### src/rtl/nn_pwl_pkg.sv
// Shared definitions for the piecewise-linear interpolation pipe.
//
// Contents:
//   DATA_W, ADDR_W, FRAC_W    sample / table-address / fraction widths
//   data_t   signed sample        diff_t  signed segment slope (DATA_W+1)
//   prod_t   signed slope*frac    sum_t   signed pre-clamp result
//   SAT_MAX / SAT_MIN         saturation limits of data_t
//   sat_data()                clamp a sum_t into data_t
package nn_pwl_pkg;

    localparam int DATA_W = 8;
    localparam int ADDR_W = 4;
    localparam int FRAC_W = DATA_W - ADDR_W;
    localparam int DIFF_W = DATA_W + 1;
    // |diff| <= 2^DATA_W - 1 and frac <= 2^FRAC_W - 1, so DIFF_W+FRAC_W bits hold the product.
    localparam int PROD_W = DIFF_W + FRAC_W;
    // base plus shifted product needs two guard bits over DATA_W.
    localparam int SUM_W  = DATA_W + 2;

    typedef logic signed [DATA_W-1:0] data_t;
    typedef logic signed [DIFF_W-1:0] diff_t;
    typedef logic signed [PROD_W-1:0] prod_t;
    typedef logic signed [SUM_W-1:0]  sum_t;
    typedef logic        [ADDR_W-1:0] addr_t;
    typedef logic        [FRAC_W-1:0] frac_t;

    localparam data_t SAT_MAX = data_t'(127);
    localparam data_t SAT_MIN = data_t'(-128);

    function automatic data_t sat_data(input sum_t v);
        if (v > sum_t'(SAT_MAX)) begin
            return SAT_MAX;
        end else if (v < sum_t'(SAT_MIN)) begin
            return SAT_MIN;
        end else begin
            return data_t'(v);
        end
    endfunction

endpackage

### src/rtl/pwl_interp_pipe_if.sv
// Handshake and lookup-table bus of pwl_interp_pipe.
//
// Signals:
//   in_valid/in_ready/in_data      upstream sample stream
//   lut_address/lut_base/lut_next  activation-table port (combinational reply)
//   out_valid/out_ready/out_data   downstream result stream
// Modports:
//   slave   the interpolation pipe itself
//   master  the environment (producer, table and consumer)
interface pwl_interp_pipe_if;
    import nn_pwl_pkg::*;

    logic  in_valid;
    logic  in_ready;
    data_t in_data;
    addr_t lut_address;
    data_t lut_base;
    data_t lut_next;
    logic  out_valid;
    logic  out_ready;
    data_t out_data;

    modport slave (
        input  in_valid, in_data, lut_base, lut_next, out_ready,
        output in_ready, lut_address, out_valid, out_data
    );

    modport master (
        output in_valid, in_data, lut_base, lut_next, out_ready,
        input  in_ready, lut_address, out_valid, out_data
    );

endinterface

### src/rtl/pwl_interp_pipe_lerp.sv
// pwl_lerp: combinational interpolation arithmetic.
//   y = clamp(base + ((diff * frac) [+ 2^(FRAC_W-1)]) >>> FRAC_W)
//
// Ports:
//   i_base  signed table value at the segment start
//   i_diff  signed slope to the next segment (next - base)
//   i_frac  unsigned position inside the segment
//   o_y     signed, saturated result
//
// Build option: define NN_PWL_ROUND_EN for round-half-up; otherwise the shift
// floors and no rounding adder exists.
module pwl_lerp
    import nn_pwl_pkg::*;
(
    input  data_t i_base,
    input  diff_t i_diff,
    input  frac_t i_frac,
    output data_t o_y
);

    prod_t w_frac_ext;
    prod_t w_prod;
    prod_t w_prod_adj;
    prod_t w_shift;
    sum_t  w_sum;

    // Fraction is unsigned: zero-extend before the signed multiply.
    assign w_frac_ext = prod_t'({1'b0, i_frac});
    assign w_prod     = prod_t'(i_diff) * w_frac_ext;

`ifdef NN_PWL_ROUND_EN
    localparam prod_t ROUND_HALF = prod_t'(1 << (FRAC_W - 1));
    assign w_prod_adj = w_prod + ROUND_HALF;
`else
    assign w_prod_adj = w_prod;
`endif

    assign w_shift = w_prod_adj >>> FRAC_W;
    // The shifted product fits in SUM_W bits, so the truncating cast is lossless.
    assign w_sum   = sum_t'(i_base) + sum_t'(w_shift);
    assign o_y     = sat_data(w_sum);

endmodule

### src/rtl/pwl_interp_pipe.sv
// pwl_interp_pipe: pipelined piecewise-linear interpolation for the activation path.
//
// Stages (each with its own valid bit, ready chain collapses bubbles):
//   S1   registers the sample; its upper bits address the table
//   S2   registers table base, slope (next - base) and fraction
//   S3   registers the interpolated, clamped result
//   OUT  output register presented to the consumer
// A sample accepted at edge k is presented after edge k+3.
//
// Ports:
//   clk   single clock
//   rst   synchronous, active-high reset
//   bus   pwl_interp_pipe_if.slave (sample in, table port, result out)
//
// Build option: NN_PWL_ROUND_EN selects round-half-up in pwl_lerp.
module pwl_interp_pipe
    import nn_pwl_pkg::*;
(
    input  logic                    clk,
    input  logic                    rst,
    pwl_interp_pipe_if.slave        bus
);

    localparam int NSTG = 4;    // S1, S2, S3, OUT

    logic [NSTG-1:0] r_valid;
    logic [NSTG-1:0] w_ready;
    logic [NSTG-1:0] w_valid_in;

    data_t r_s1_x;
    data_t r_s2_base;
    diff_t r_s2_diff;
    frac_t r_s2_frac;
    data_t r_s3_y;
    data_t r_out_data;

    diff_t w_diff;
    data_t w_y;

    assign w_valid_in = {r_valid[NSTG-2:0], bus.in_valid};

    // Stage gi may load when it or any later stage is empty, or the consumer
    // takes the output this cycle. Written as a flat reduction so the chain has
    // no self-referencing vector.
    genvar gi;
    generate
        for (gi = 0; gi < NSTG; gi++) begin : g_ready
            assign w_ready[gi] = bus.out_ready || !(&r_valid[NSTG-1:gi]);
        end
    endgenerate

    always_ff @(posedge clk) begin
        if (rst) begin
            r_valid <= '0;
        end else begin
            for (int i = 0; i < NSTG; i++) begin
                if (w_ready[i]) begin
                    r_valid[i] <= w_valid_in[i];
                end
            end
        end
    end

    assign w_diff = diff_t'(bus.lut_next) - diff_t'(bus.lut_base);

    pwl_lerp u_lerp (
        .i_base (r_s2_base),
        .i_diff (r_s2_diff),
        .i_frac (r_s2_frac),
        .o_y    (w_y)
    );

    // Data registers only move when their stage loads a valid item, so the
    // table address and every data register hold during stalls and bubbles.
    always_ff @(posedge clk) begin
        if (rst) begin
            r_s1_x     <= '0;
            r_s2_base  <= '0;
            r_s2_diff  <= '0;
            r_s2_frac  <= '0;
            r_s3_y     <= '0;
            r_out_data <= '0;
        end else begin
            if (w_ready[0] && w_valid_in[0]) begin
                r_s1_x <= bus.in_data;
            end
            if (w_ready[1] && w_valid_in[1]) begin
                r_s2_base <= bus.lut_base;
                r_s2_diff <= w_diff;
                r_s2_frac <= r_s1_x[FRAC_W-1:0];
            end
            if (w_ready[2] && w_valid_in[2]) begin
                r_s3_y <= w_y;
            end
            if (w_ready[3] && w_valid_in[3]) begin
                r_out_data <= r_s3_y;
            end
        end
    end

    assign bus.in_ready    = w_ready[0];
    assign bus.lut_address = r_s1_x[DATA_W-1:FRAC_W];
    assign bus.out_valid   = r_valid[NSTG-1];
    assign bus.out_data    = r_out_data;

endmodule

### src/flat_wrapper.sv
// flat-port wrapper written by rule: the top's interface ports become plain ports
module pwl_interp_pipe_flat import nn_pwl_pkg::*;
  (clk, rst, bus_in_valid, bus_in_data, bus_lut_base, bus_lut_next, bus_out_ready, bus_in_ready, bus_lut_address, bus_out_valid, bus_out_data);
  pwl_interp_pipe_if bus_i ();
  input  logic clk;
  input  logic rst;
  input wire logic [$bits(bus_i.in_valid)-1:0] bus_in_valid;
  input wire logic [$bits(bus_i.in_data)-1:0] bus_in_data;
  input wire logic [$bits(bus_i.lut_base)-1:0] bus_lut_base;
  input wire logic [$bits(bus_i.lut_next)-1:0] bus_lut_next;
  input wire logic [$bits(bus_i.out_ready)-1:0] bus_out_ready;
  output wire logic [$bits(bus_i.in_ready)-1:0] bus_in_ready;
  output wire logic [$bits(bus_i.lut_address)-1:0] bus_lut_address;
  output wire logic [$bits(bus_i.out_valid)-1:0] bus_out_valid;
  output wire logic [$bits(bus_i.out_data)-1:0] bus_out_data;
  assign bus_i.in_valid = bus_in_valid;
  assign bus_i.in_data = bus_in_data;
  assign bus_i.lut_base = bus_lut_base;
  assign bus_i.lut_next = bus_lut_next;
  assign bus_i.out_ready = bus_out_ready;
  assign bus_in_ready = bus_i.in_ready;
  assign bus_lut_address = bus_i.lut_address;
  assign bus_out_valid = bus_i.out_valid;
  assign bus_out_data = bus_i.out_data;
  pwl_interp_pipe u_core (.clk(clk), .rst(rst), .bus(bus_i));
endmodule
### config.mk
export PLATFORM = ihp-sg13g2
export DESIGN_NAME = pwl_interp_pipe_flat
export DESIGN_NICKNAME = d
export VERILOG_FILES = /design/src/rtl/nn_pwl_pkg.sv /design/src/rtl/pwl_interp_pipe_if.sv /design/src/rtl/pwl_interp_pipe_lerp.sv /design/src/rtl/pwl_interp_pipe.sv /design/src/flat_wrapper.sv
export SDC_FILE = /design/constraint.sdc
export NUM_CORES = 1
export LEC_CHECK = 0
export ABC_AREA = 1
export BUFFER_PORTS_ARGS = -buffer_cell sg13g2_buf_4
export CAP_MARGIN = 15
export CORE_MARGIN = 22
export CORE_UTILIZATION = 45
export DETAILED_ROUTE_END_ITERATION = 8
export PLACE_DENSITY = 0.61
export SYNTH_ARGS = -nofsm -noshare
export SYNTH_HDL_FRONTEND = slang
export SYNTH_HIERARCHICAL = 1
export SYNTH_SLANG_ARGS = --single-unit
### constraint.sdc
create_clock -name clk -period 3.2 [get_ports clk]
set_input_delay 0.48 -clock clk [delete_from_list [all_inputs] [get_ports clk]]
set_output_delay 0.48 -clock clk [all_outputs]
set_load 0.01 [all_outputs]
**Word-level counts from Yosys, hierarchy flattened**

Index checks and enable logic that the tools add are counted.

- Register bits: 49
- RAM bits: 0
- Memories kept: 0
- Output and inout port bits: 14
- Memory bits (read-only): 0
- Input port bits: 28
- Word-level logic and storage cells: 32
- Latch bits: 0

- Multipliers: 1
- Reduce and logical (&&, ||, !) cells: 15
- Multiplexer cells: 2
- Add/subtract/negate cells: 2
- Shift-type cells: 0
- Div/mod/pow operators: 0
- Bitwise gates (word level): 0
- Order comparisons: 2
- Equal/unequal tests: 0

Operator list:

| operator | number |
|---|---|
| $mux 8 | 2 |
| $mul 9x5->13 | 1 |
| $add 8x9->10 | 1 |
| $gt 10x8->1 const B | 1 |
| $lt 10x8->1 const B | 1 |
| $sub 8x8->9 | 1 |
| $logic_and 1x1->1 | 4 |
| $logic_not 1->1 | 4 |
| $logic_or 1x1->1 | 4 |
| $reduce_and 4->1 | 1 |
| $reduce_and 3->1 | 1 |
| $reduce_and 2->1 | 1 |

**Longest topological paths before layout**

Gate-level depths: netlist of the first run.

- Depth after elaboration: 5
- Gate-level depth with buffers: 36

**Cells and area by module**

The synthesis of the first run kept the hierarchy.

Modules (own cells, without submodules):

| module | area each (um^2) | cells each | times used |
|---|---|---|---|
| pwl_interp_pipe | 4098.7 | 245 | 1 |
| pwl_lerp | 3030.0 | 331 | 1 |

**Worst setup path before layout of the first run**

Ideal clock, no wire load.

- Path type: register to register
- Start point: register u_core.r_s2_frac[2]
- End point: register u_core.r_s3_y[0]
- Data arrival time: 2.443 ns
- Data required time: 3.074 ns
- Cell stages (with the launch flop): 27
- Library setup time: 0.126 ns
- Period minus slack after synthesis: 2.569 ns
- Slack: 0.631 ns
- Path through: dfrbpq_1 -> buf_8 -> nand2_2 -> xnor2_1 -> xnor2_1 -> xor2_1 -> xnor2_1 -> a21oi_1 -> nand2_1 -> nor2b_1 -> inv_1 -> nor2_1 -> nand2_1 -> nand2_1 -> xnor2_1 -> xor2_1 -> nand2_2 -> nand2_2 -> nand2_2 -> nand2_2 -> nand2_2 -> nand3_1 -> nand2_2 -> o21ai_1 -> nand2_1 -> o21ai_1 -> a21oi_1

- Cells in the longest elaborated chain, start to end: 5

Ends and longest elaborated chain:

| element | RTL line | RTL |
|---|---|---|
| from (decl) | pwl_interp_pipe.sv:33 | `frac_t r_s2_frac;` |
| from (signal assigned) | pwl_interp_pipe.sv:90 | `r_s2_frac <= r_s1_x[FRAC_W-1:0];` |
| $mul 9x5->13 * | pwl_interp_pipe_lerp.sv:29 | `assign w_prod = prod_t'(i_diff) * w_frac_ext;` |
| $add 8x9->10 * | pwl_interp_pipe_lerp.sv:40 | `assign w_sum = sum_t'(i_base) + sum_t'(w_shift);` |
| $lt 10x8->1 | nn_pwl_pkg.sv:33 | `end else if (v < sum_t'(SAT_MIN)) begin` |
| $mux 8 | nn_pwl_pkg.sv:33 |  |
| $mux 8 * | nn_pwl_pkg.sv:31 | `if (v > sum_t'(SAT_MAX)) begin` |
| net u_core.w_y[0] | pwl_interp_pipe.sv:38 | `data_t w_y;` |
| to (signal assigned) | pwl_interp_pipe.sv:93 | `r_s3_y <= w_y;` |
| to (decl) | pwl_interp_pipe.sv:34 | `data_t r_s3_y;` |

The timed path passes the listed nets; every way through them passes the cells marked *.
A chain may end at the register's enable or synchronous reset.

**Worst setup path in the final report of the first run**

- Start point: register u_core.r_s2_frac[2]
- End point: register u_core.r_s3_y[5]

Same word-level chain as after synthesis.

==> impl_metrics.json, run 1 <==
{
  "status": "complete, no violations",
  "grt_max_degree": 9,
  "dpl_cell_area_um2": 8070,
  "wirelength_um": 12100,
  "metal4_usage_pct": 0,
  "drtIter0Drc": 85,
  "slew_violations": 0,
  "use_metal2_pct": 15.3,
  "cellLeakagePower_nw": 483,
  "critPathMostFrequentCell": "nand2_2",
  "grt.total_usage_pct": 5.88,
  "finalHoldViolCount": 0,
  "vias": 3601,
  "core.rowCount": 33,
  "ant_nets": 0,
  "r2r_end": "u_core/r_s3_y[5]",
  "clkLatencyLatePin_ns": 0.23,
  "avgRoutedWirePerCell_um": 17.4,
  "cap_violations": 0,
  "syn_to_final_growth_pct": 17.6,
  "route.metal4.wl_um": 95,
  "cts_made_buffers": 9,
  "ys_seq_area_share_pct": 33.7,
  "io_buffer_count": 41,
  "taps": 0,
  "diodes": 0,
  "powerDensity_nw_per_um2": 163,
  "ys_ff_latch": 49,
  "critPathKind": "reg2reg",
  "netlist-cell-type-count": 28,
  "fmax_ghz": 0.344,
  "final_common_cell": "nand2_1",
  "synthesis.area_um2": 7130,
  "layout_min_cycle_time_ns": 2.90,
  "wirelength_metal2_um": 6970,
  "cts-root-buf": "buf_4",
  "layout_common_cells": "nand2_1 (113), inv_1 (80), a21oi_1 (58)",
  "clkSlewWorstSetupHoldPaths_ns": 0.05,
  "die-width_um": 170,
  "finalCritPeriodShare_pct": 90.8,
  "end_kind": "flip-flop",
  "skew_ns": 0.00306,
  "grt-ovfl-total": 0,
  "worstRegToRegCells": 28,
  "worst_slack_ns": 0.296,
  "dieArea_um2": 28900,
  "cp_top_family": "simple AND/OR/NAND/NOR gates",
  "cp_max_fo": 7,
  "cts_htree_levels": 3,
  "gp_congestion": 0.520,
  "grt_pass1_wl_um": 20400,
  "crit_start": "u_core/r_s2_frac[2]",
  "dr_wl_metal3_um": 5030,
  "hold_class": "reg2reg",
  "r2r-start": "u_core/r_s2_frac[2]",
  "drc": 0,
  "cts_buffer_depth": 2,
  "cts.sinks": 49,
  "arrival_ns": 3.01,
  "drive_above_1_share_pct": 17.8,
  "cpMaxStageDelayCell": "o21ai_1",
  "core_area_um2": 15700,
  "vdd_drop_max_mv": 3.16,
  "top_usage_layer": "Metal2",
  "slew_headroom_pct": 88.8,
  "drv_fanout": 0,
  "cp.required_ns": 3.31,
  "tritoncts": "done",
  "worstSetupEndpoint": "u_core/r_s3_y[5]",
  "finalSetupViolCount": 0,
  "stdcell_area_um2": 8380,
  "path_buf_inv": 2,
  "worst_pin_slew_ns": 0.282,
  "use_metal3_pct": 9.01,
  "avgSynthCellArea_um2": 12.4,
  "die_y_um": 170,
  "place_ws_ns": 0.225,
  "finalNetCount": 719,
  "first_pass_iters": 4,
  "crit_cells": 28,
  "reg2reg_slack_ns": 0.30,
  "grt_pass1_vias": 3719,
  "synthCells": 576,
  "io_pins": 42,
  "antenna_found_initial": 0,
  "cp-start-kind": "flip-flop",
  "nFillCells": 981,
  "dpl.hpwl_um": 10100,
  "ys_warn_count": 5,
  "initial_core_util_pct": 45.4,
  "via_per_inst": 5.17,
  "cpPeakStageDelay_ns": 0.25
}
routing by layer:
metal / vias to the layer above / share of wire (%)
Metal5: - / 0
Metal4: 0 / 0.79
Metal3: 32 / 42
Metal2: 1510 / 58
Metal1: 2059 / -
synthesized netlist by cell type:
| library cell | count | area (µm²) |
|---|---|---|
| nand2b_2 | 6 | 87.1 |
| nand2_1 | 119 | 864 |
| buf_8 | 2 | 47.2 |
| nand2_2 | 38 | 414 |
| inv_2 | 4 | 29.0 |
| nand3b_1 | 1 | 12.7 |
| nor3_1 | 1 | 9.07 |
| inv_4 | 1 | 10.9 |
| nor2_2 | 4 | 43.5 |
| nand4_1 | 6 | 65.3 |
| nand2b_1 | 5 | 45.4 |
| or2_1 | 2 | 18.1 |
| nand3_1 | 43 | 390 |
| nor2b_1 | 12 | 109 |
| o21ai_1 | 55 | 499 |
| inv_1 | 74 | 403 |
| a21oi_1 | 59 | 535 |
| buf_2 | 3 | 27.2 |
| tiehi | 1 | 7.26 |
| and2_1 | 3 | 27.2 |
| dfrbpq_1 | 49 | 2400 |
| buf_1 | 13 | 94.3 |
| nor2_1 | 12 | 87.1 |
| xor2_1 | 14 | 203 |
| xnor2_1 | 44 | 639 |
| a22oi_1 | 1 | 10.8 |
| nor2b_2 | 2 | 25.4 |
| a21o_1 | 2 | 25.4 |
flip-flops by register name, summed over array words and instances, names as in the netlist:
name / cells
u_core/r_s1_x: 8
u_core/r_s2_diff: 9
u_core/r_valid: 4
u_core/r_s2_base: 8
u_core/r_s3_y: 8
u_core/r_s2_frac: 4
u_core/bus.out_data: 8
worst reg2reg max path, delay by kind of cell (launching register included):
family	cells	stage delay (ns)
compound gates	3	0.38
xor+xnor	6	0.81
buf+inv	2	0.28
flops	1	0.24
simple gates	17	1.06
stage by stage:
stage / cells / hold slack [ns] / TNS, ns / total power, mW / util [%]
CTS: 686 / 0.296 / 0 / 1.37 / 52.5
global route: 696 / 0.306 / -0.0129 / 1.43 / 53.4
finish: 696 / 0.290 / 0 / 1.37 / 53.4
floorplan: 624 / 0.264 / 0 / 1.05 / -
detailed placement: 670 / 0.280 / 0 / 1.12 / 51.4
global placement: 670 / 0.277 / 0 / 1.11 / 51.4
layout make-up:
| class | count | area, µm² | share of cell area [%] |
|---|---|---|---|
| Clock inverter | 7 | 38.1 | 0.454 |
| Timing Repair Buffer | 74 | 858 | 10.2 |
| Tie cell | 49 | 356 | 4.24 |
| Sequential cell | 49 | 2410 | 28.8 |
| Multi-Input combinational cell | 429 | 4140 | 49.4 |
| Inverter | 79 | 445 | 5.30 |
| Clock buffer | 9 | 131 | 1.56 |
power breakdown:
| group | switching (mW) | internal [mW] | total [mW] |
|---|---|---|---|
| registers | 0.0228 | 0.869 | 0.892 |
| logic | 0.124 | 0.0993 | 0.224 |
| clock network | 0.141 | 0.110 | 0.251 |
repair_timing:
| item | 4_1_cts | 5_1_grt |
|---|---|---|
| hold buffers | 0 | 0 |
| endpoints found under the setup margin | 0 | 7 |
| gates resized for setup | 0 | 21 |
| setup buffers | 0 | 10 |
cells by family after synthesis:
kind of cell / Yosys count / synth area share [%]
buf+inv: 97 / 8.58
other cells: 1 / 0.102
compound gates: 117 / 15.0
simple gates: 254 / 30.8
xor+xnor: 58 / 11.8
flops: 49 / 33.7
worst min-delay path by stage:
stage / start / endpoint / cells after the start
2_1_floorplan: u_core/r_s1_x[4] / u_core/r_s1_x[4] / 2
3_3_place_gp: u_core/bus.out_data[7] / u_core/bus.out_data[7] / 2
3_5_place_dp: u_core/bus.out_data[7] / u_core/bus.out_data[7] / 2
4_1_cts: u_core/bus.out_data[7] / u_core/bus.out_data[7] / 2
5_1_grt: u_core/bus.out_data[7] / u_core/bus.out_data[7] / 2
6_report: u_core/bus.out_data[7] / u_core/bus.out_data[7] / 2
No activity file was read; power rests on OpenSTA's default activity.
==> inputs of run 2 (changes only) <==
ABC_AREA = default   (was 1)
PLACE_DENSITY = 0.59   (was 0.61)
==> impl_metrics.json, run 2 <==
{
  "cts_made_buffers": 9,
  "cts_htree_levels": 3,
  "top_register": "u_core/r_s2_diff",
  "synth_area_leaders": "dfrbpq_1 (25%), nand2_1 (9.6%), a21oi_1 (7.8%), o21ai_1 (6.2%), xnor2_1 (5.0%)",
  "hp-start": "u_core/r_s1_x[0]",
  "final_common_cell": "nand2_1",
  "synth_common_cells": "nand2_1 (126), a21oi_1 (82), o21ai_1 (65)",
  "finalSetupViolCount": 0,
  "cp_max_fo": 8,
  "cap_violations": 0,
  "p_total_mw": 1.42,
  "die_y_um": 189,
  "fin_hold_ws_ns": 0.299,
  "via_per_inst": 6.11,
  "wirelength_um": 20500,
  "io_pins": 42,
  "core_area_um2": 20800,
  "vias": 5757,
  "ys_ff_latch": 49,
  "ys_warn_count": 5,
  "cellLeakagePower_nw": 644,
  "vdd_drop_max_mv": 2.72,
  "avgSynthCellArea_um2": 12.2,
  "synth_simple_gate_area_share_pct": 36.0,
  "top_usage_layer": "Metal2",
  "antenna_found_initial": 0,
  "status": "complete, no violations",
  "min_path_cells": 2,
  "crit_start": "u_core/r_s2_diff[0]",
  "diodes": 0,
  "finalCritPeriodShare_pct": 95.2,
  "nFillCells": 1274,
  "fmax_ghz": 0.328,
  "layout_min_cycle_time_ns": 3.05,
  "fin_util_pct": 53.5,
  "yosysMostFrequentCell": "nand2_1",
  "grt_max_degree": 9,
  "synth.top_cell.area_share_pct": 25.3,
  "synthesis.area_um2": 9490,
  "initial_core_util_pct": 45.6,
  "grt-ovfl-total": 0,
  "hold_class": "reg2reg",
  "ys_seq_area_share_pct": 25.3,
  "synthXorXnorAreaFrac_pct": 7.04,
  "end_kind": "flip-flop",
  "yosys.area.top_type": "dfrbpq_1",
  "die-width_um": 189,
  "core.rowCount": 38,
  "avgRoutedWirePerCell_um": 21.7,
  "arrival_ns": 3.11,
  "use_metal3_pct": 11.5,
  "powerDensity_nw_per_um2": 127,
  "r2r-start": "u_core/r_s2_diff[0]",
  "drtIter0Drc": 290,
  "clkLatencyLatePin_ns": 0.18,
  "slew_violations": 0,
  "largest_reg_flops": 9,
  "netlist-cell-type-count": 35,
  "skew_ns": 0.00482,
  "cts.sinks": 49,
  "synthCells": 778,
  "grt.total_usage_pct": 7.50,
  "drv_fanout": 0,
  "critPathKind": "reg2reg",
  "synth_comb_area_leader": "simple AND/OR/NAND/NOR gates",
  "syn_to_final_growth_pct": 17.3,
  "finalNetCount": 965,
  "cts_buffer_depth": 2,
  "tritoncts": "done",
  "seqCellArea_um2": 2410,
  "drive_above_1_share_pct": 11.8,
  "dpl.hpwl_um": 16600,
  "finalHoldViolCount": 0,
  "first_pass_iters": 4,
  "grt_pass1_wl_um": 32500,
  "synth-compound-area-share_pct": 21.5,
  "ys.flop_type": "dfrbpq_1",
  "layout_common_cells": "nand2_1 (121), buf_1 (92), a21oi_1 (76)",
  "slew_headroom_pct": 83.8,
  "io_buffer_count": 41,
  "drc": 0,
  "worstRegToRegCells": 23,
  "taps": 0,
  "clkSlewWorstSetupHoldPaths_ns": 0.03,
  "ant_nets": 0,
  "gp_congestion": 0.511,
  "metal4_usage_pct": 0.100,
  "use_metal2_pct": 19.3,
  "grt_pass1_vias": 5379,
  "cp-start-kind": "flip-flop",
  "cp.required_ns": 3.26,
  "muxShareOfSynthArea_pct": 1.72,
  "multi_input_area_um2": 6390,
  "worst_pin_slew_ns": 0.407,
  "dieArea_um2": 35800,
  "cts-root-buf": "buf_8"
}
-- run 2: cell types whose count changed in the layout (fill, tap and decap cells not counted), moves of 26 or more --
cell,before,now
nor2_1,12,43
inv_1,80,33
buf_1,31,92
nor3_1,1,32
a221oi_1,0,26
nand2_2,44,7
-- run 2: timing repair --
| item | CTS | global route |
|---|---|---|
| setup buffers | 5 | 31 |
| setup endpoints to repair | 6 | 8 |
| gates resized for setup | 0 | 38 |
| pin swaps | 2 | 34 |
| hold buffers | 0 | 0 |
-- run 2: power by group --
group	internal, mW	total (mW)	switching, mW
clock network	0.213	0.375	0.161
registers	0.856	0.873	0.0167
logic	0.0746	0.171	0.0959
total	1.14	1.42	0.274
-- run 2: layout make-up --
cell class | count | share of cell area (%)
multi-input cells | 640 | 57.5
inverters | 26 | 1.27
repair buffers | 162 | 14.2
clock inverters | 7 | 0.342
flip-flops and latches | 49 | 21.7
tie cells | 49 | 3.20
clock buffers | 9 | 1.91
-- run 2: cells by family (layout without fill, tap and decap cells) --
group	Yosys count	count (layout)
compound gates	201	201
xor+xnor	46	46
buf+inv	88	204
flops	49	49
mux	9	9
other cells	1	49
simple gates	384	384
-- run 2: per-layer routing --
metal / part of all wire [%] / vias up / wire, µm
Metal4: 4.8 / 0 / 977
Metal1: - / 3029 / -
Metal2: 53 / 2555 / 10900
Metal5: 0 / - / 0
Metal3: 42 / 173 / 8620
-- run 2: worst max-delay path, cell delays in order, from the launching register on --
cell	delay (ns)
dfrbpq_2	0.21
buf_4	0.12
and2_2	0.12
xnor2_1	0.17
buf_2	0.13
and3_1	0.15
o21ai_1	0.08
nand3b_1	0.07
buf_4	0.11
nand2_2	0.07
a221oi_1	0.17
buf_2	0.15
nand3_1	0.11
mux2_1	0.15
a221oi_1	0.15
buf_2	0.13
nand3_1	0.10
a221oi_1	0.22
a221oi_1	0.15
buf_2	0.15
a21oi_1	0.08
nor2_1	0.06
nand2_1	0.04
a21oi_1	0.06
-- run 2: worst paths after layout --
check,slack (ns),endpoint
worst max register to register,0.15,u_core/r_s3_y[0]
worst min register to register,0.30,u_core/r_s2_frac[0]
worst min-delay path,0.30,u_core/r_s2_frac[0]
worst max-delay path,0.15,u_core/r_s3_y[0]
-- run 2: through the flow --
stage | TNS (ns) | cells | setup slack [ns] | cell area (µm²)
after floorplan | 0 | 826 | 0.363 | 9840
final | 0 | 942 | 0.154 | 11100
after global routing | -0.504 | 942 | -0.0876 | 11100
after detailed placement | -0.785 | 890 | -0.158 | 10400
after CTS | 0 | 911 | 0.0212 | 10700
after global placement | -0.395 | 890 | -0.0913 | 10400
==> inputs of run 3 (changes only) <==
--- a/config.mk
+++ b/config.mk
@@ -9,7 +9,7 @@
 export CAP_MARGIN = 15
 export CORE_MARGIN = 22
-export CORE_UTILIZATION = 45
+export CORE_UTILIZATION = 63
 export DETAILED_ROUTE_END_ITERATION = 8
-export PLACE_DENSITY = 0.59
+export PLACE_DENSITY = 0.8
 export SYNTH_ARGS = -nofsm -noshare
 export SYNTH_HDL_FRONTEND = slang
==> constraint.sdc (replaced) <==
create_clock -name clk -period 3.2 [get_ports clk]
set_input_delay 0.48 -clock clk [delete_from_list [all_inputs] [get_ports clk]]
set_output_delay 0.48 -clock clk [all_outputs]
set_load 0.02 [all_outputs]
==> impl_metrics.json, run 3 (same netlist as run 2, synthesis figures left out) <==
{
  "status": "complete, no violations",
  "hp-start": "u_core/r_s1_x[0]",
  "grt_pass1_wl_um": 30900,
  "p_seq_share_pct": 67.3,
  "final_common_cell": "nand2_1",
  "slew_headroom_pct": 84.4,
  "nFillCells": 757,
  "cts-root-buf": "buf_4",
  "diodes": 0,
  "cpMaxStageDelayCell": "a221oi_1",
  "cpPeakStageDelay_ns": 0.34,
  "reg2reg_slack_ns": 0.05,
  "worst_pin_slew_ns": 0.390,
  "swShare_pct": 19.8,
  "cts.sinks": 49,
  "taps": 0,
  "holdPathEnd": "u_core/r_s1_x[0]",
  "io_buffer_count": 41,
  "core.rowCount": 32,
  "p_comb_share_pct": 13.3,
  "cap_violations": 0,
  "top_usage_layer": "Metal2",
  "grt_max_degree": 9,
  "drc": 0,
  "drtIter0Drc": 430,
  "finalHoldViolCount": 0,
  "internal_power_mw": 1.04,
  "layout_min_cycle_time_ns": 3.15,
  "cp_max_fo": 8,
  "r2r-start": "u_core/r_s2_frac[3]",
  "use_metal3_pct": 13.5,
  "critPathMostFrequentCell": "a221oi_1",
  "gp_congestion": 0.538,
  "powerDensity_nw_per_um2": 118,
  "fmax_ghz": 0.317,
  "critPathKind": "reg2reg",
  "vdd_drop_max_mv": 2.23,
  "finalSetupViolCount": 0,
  "seqCellArea_um2": 2410,
  "cp-start-kind": "flip-flop",
  "rsz0062_at_grt": "true",
  "arrival_ns": 3.26,
  "fin_hold_ws_ns": 0.305,
  "skew_ns": 0.00645,
  "clkSlewWorstSetupHoldPaths_ns": 0.05,
  "fin_util_pct": 74.2,
  "metal4_usage_pct": 0.226,
  "cellLeakagePower_nw": 287,
  "worstRegToRegCells": 19,
  "r2r_end": "u_core/r_s3_y[3]",
  "end_kind": "flip-flop",
  "wirelength_um": 19600,
  "avgRoutedWirePerCell_um": 20.9,
  "finalNetCount": 962,
  "drv_fanout": 0,
  "dpl.hpwl_um": 15600,
  "hold_class": "reg2reg",
  "grt-ovfl-total": 0,
  "tritoncts": "done",
  "top_register": "u_core/r_s2_diff",
  "via_per_inst": 6.34,
  "core_area_um2": 14800,
  "drive_above_1_share_pct": 11.8,
  "slew_violations": 0,
  "finalCritPeriodShare_pct": 98.5,
  "multi_input_area_um2": 6400,
  "die-width_um": 167,
  "p_clk_share_pct": 19.5,
  "antenna_found_initial": 0,
  "use_metal2_pct": 23.4,
  "io_pins": 42,
  "layout_common_cells": "nand2_1 (122), buf_1 (91), a21oi_1 (78)",
  "grt_pass1_vias": 5407,
  "syn_to_final_growth_pct": 15.8,
  "cts_made_buffers": 9,
  "die_y_um": 167,
  "ant_nets": 0,
  "clkLatencyLatePin_ns": 0.23,
  "min_path_cells": 2,
  "vias": 5957,
  "setup-tns-final_ns": 0,
  "grt.total_usage_pct": 8.98,
  "largest_reg_flops": 9,
  "path_cells": "and2_2, and2_1, a221oi_1, xnor2_1, xnor2_1, xor2_1, mux2_1, nor4_2, a221oi_1, a22oi_1, nand3_1, a221oi_1, a221oi_1, buf_2, buf_2, a21oi_2, nor2_1, nand2_1, a21oi_1",
  "first_pass_iters": 4,
  "cts_buffer_depth": 2,
  "cts_htree_levels": 3,
  "p_sw_uw": 255,
  "initial_core_util_pct": 64.1,
  "dieArea_um2": 27800,
  "cp.required_ns": 3.31
}
## run 3: changes by cell type in the layout (fill, tap and decap cells not counted), sizes merged
cell | before | now
buf | 171 | 168
## run 3: routing by layer
metal / part of all wire, % / up-vias / wire length [µm]
Metal5: 0 / - / 0
Metal4: 6.6 / 0 / 1300
Metal3: 42 / 256 / 8160
Metal2: 52 / 2683 / 10100
Metal1: - / 3018 / -
## run 3: worst max-delay path: cells and delay by family (launching register included)
family	cells	cell delay [ns]
DFF	1	0.23
buffers and inverters	2	0.24
AOI/OAI and AO/OA	7	1.12
muxes	1	0.21
xor gates and xnor gates	3	0.61
and+or+nand+nor	6	0.64
## run 3: through the flow
| stage | setup WS (ns) | power [mW] | instance area (µm²) | cells |
|---|---|---|---|---|
| 2_1_floorplan | 0.363 | 0.992 | 9840 | 826 |
| 3_3_place_gp | 0.0992 | 1.04 | 10400 | 886 |
| 3_5_place_dp | -0.0332 | 1.04 | 10400 | 886 |
| 4_1_cts | 0.00192 | 1.29 | 10600 | 904 |
| 5_1_grt | -0.175 | 1.34 | 11000 | 939 |
| 6_report | 0.0490 | 1.29 | 11000 | 939 |
## run 3: cell type report
type,instances,area share (%)
inverters,26,1.29
clock buffers,9,1.19
repair buffers,159,13.8
clock inverters,7,0.347
tie cells,49,3.24
flip-flops and latches,49,22.0
multi-input cells,640,58.2
## run 3: repair_timing
| item | CTS | global route |
|---|---|---|
| setup endpoints to repair | 4 | 8 |
| setup buffers | 2 | 35 |
| resized for setup | 0 | 44 |
| pin swaps | 1 | 39 |
| hold buffers | 0 | 0 |
## run 3: worst max path at each step
stage	from	endpoint	slack, ns	cells past startpoint
after floorplan	u_core/r_s2_frac[3]	u_core/r_s3_y[4]	0.36	21
after CTS	u_core/r_s2_frac[2]	u_core/r_s3_y[1]	0.002	20
after detailed placement	u_core/r_s2_frac[3]	u_core/r_s3_y[1]	-0.03	19
final	u_core/r_s2_frac[3]	u_core/r_s3_y[3]	0.05	19
after global placement	u_core/r_s2_frac[1]	u_core/r_s3_y[0]	0.1	19
after global routing	u_core/r_s2_frac[3]	u_core/r_s3_y[1]	-0.17	18
## run 3: power groups by stage
stage	registers (mW)	clock network (mW)	logic [mW]
after floorplan	0.870	0	0.122
after global placement	0.879	0	0.157
after detailed placement	0.880	0	0.161
after CTS	0.868	0.260	0.162
after global routing	0.870	0.284	0.189
final	0.870	0.252	0.171
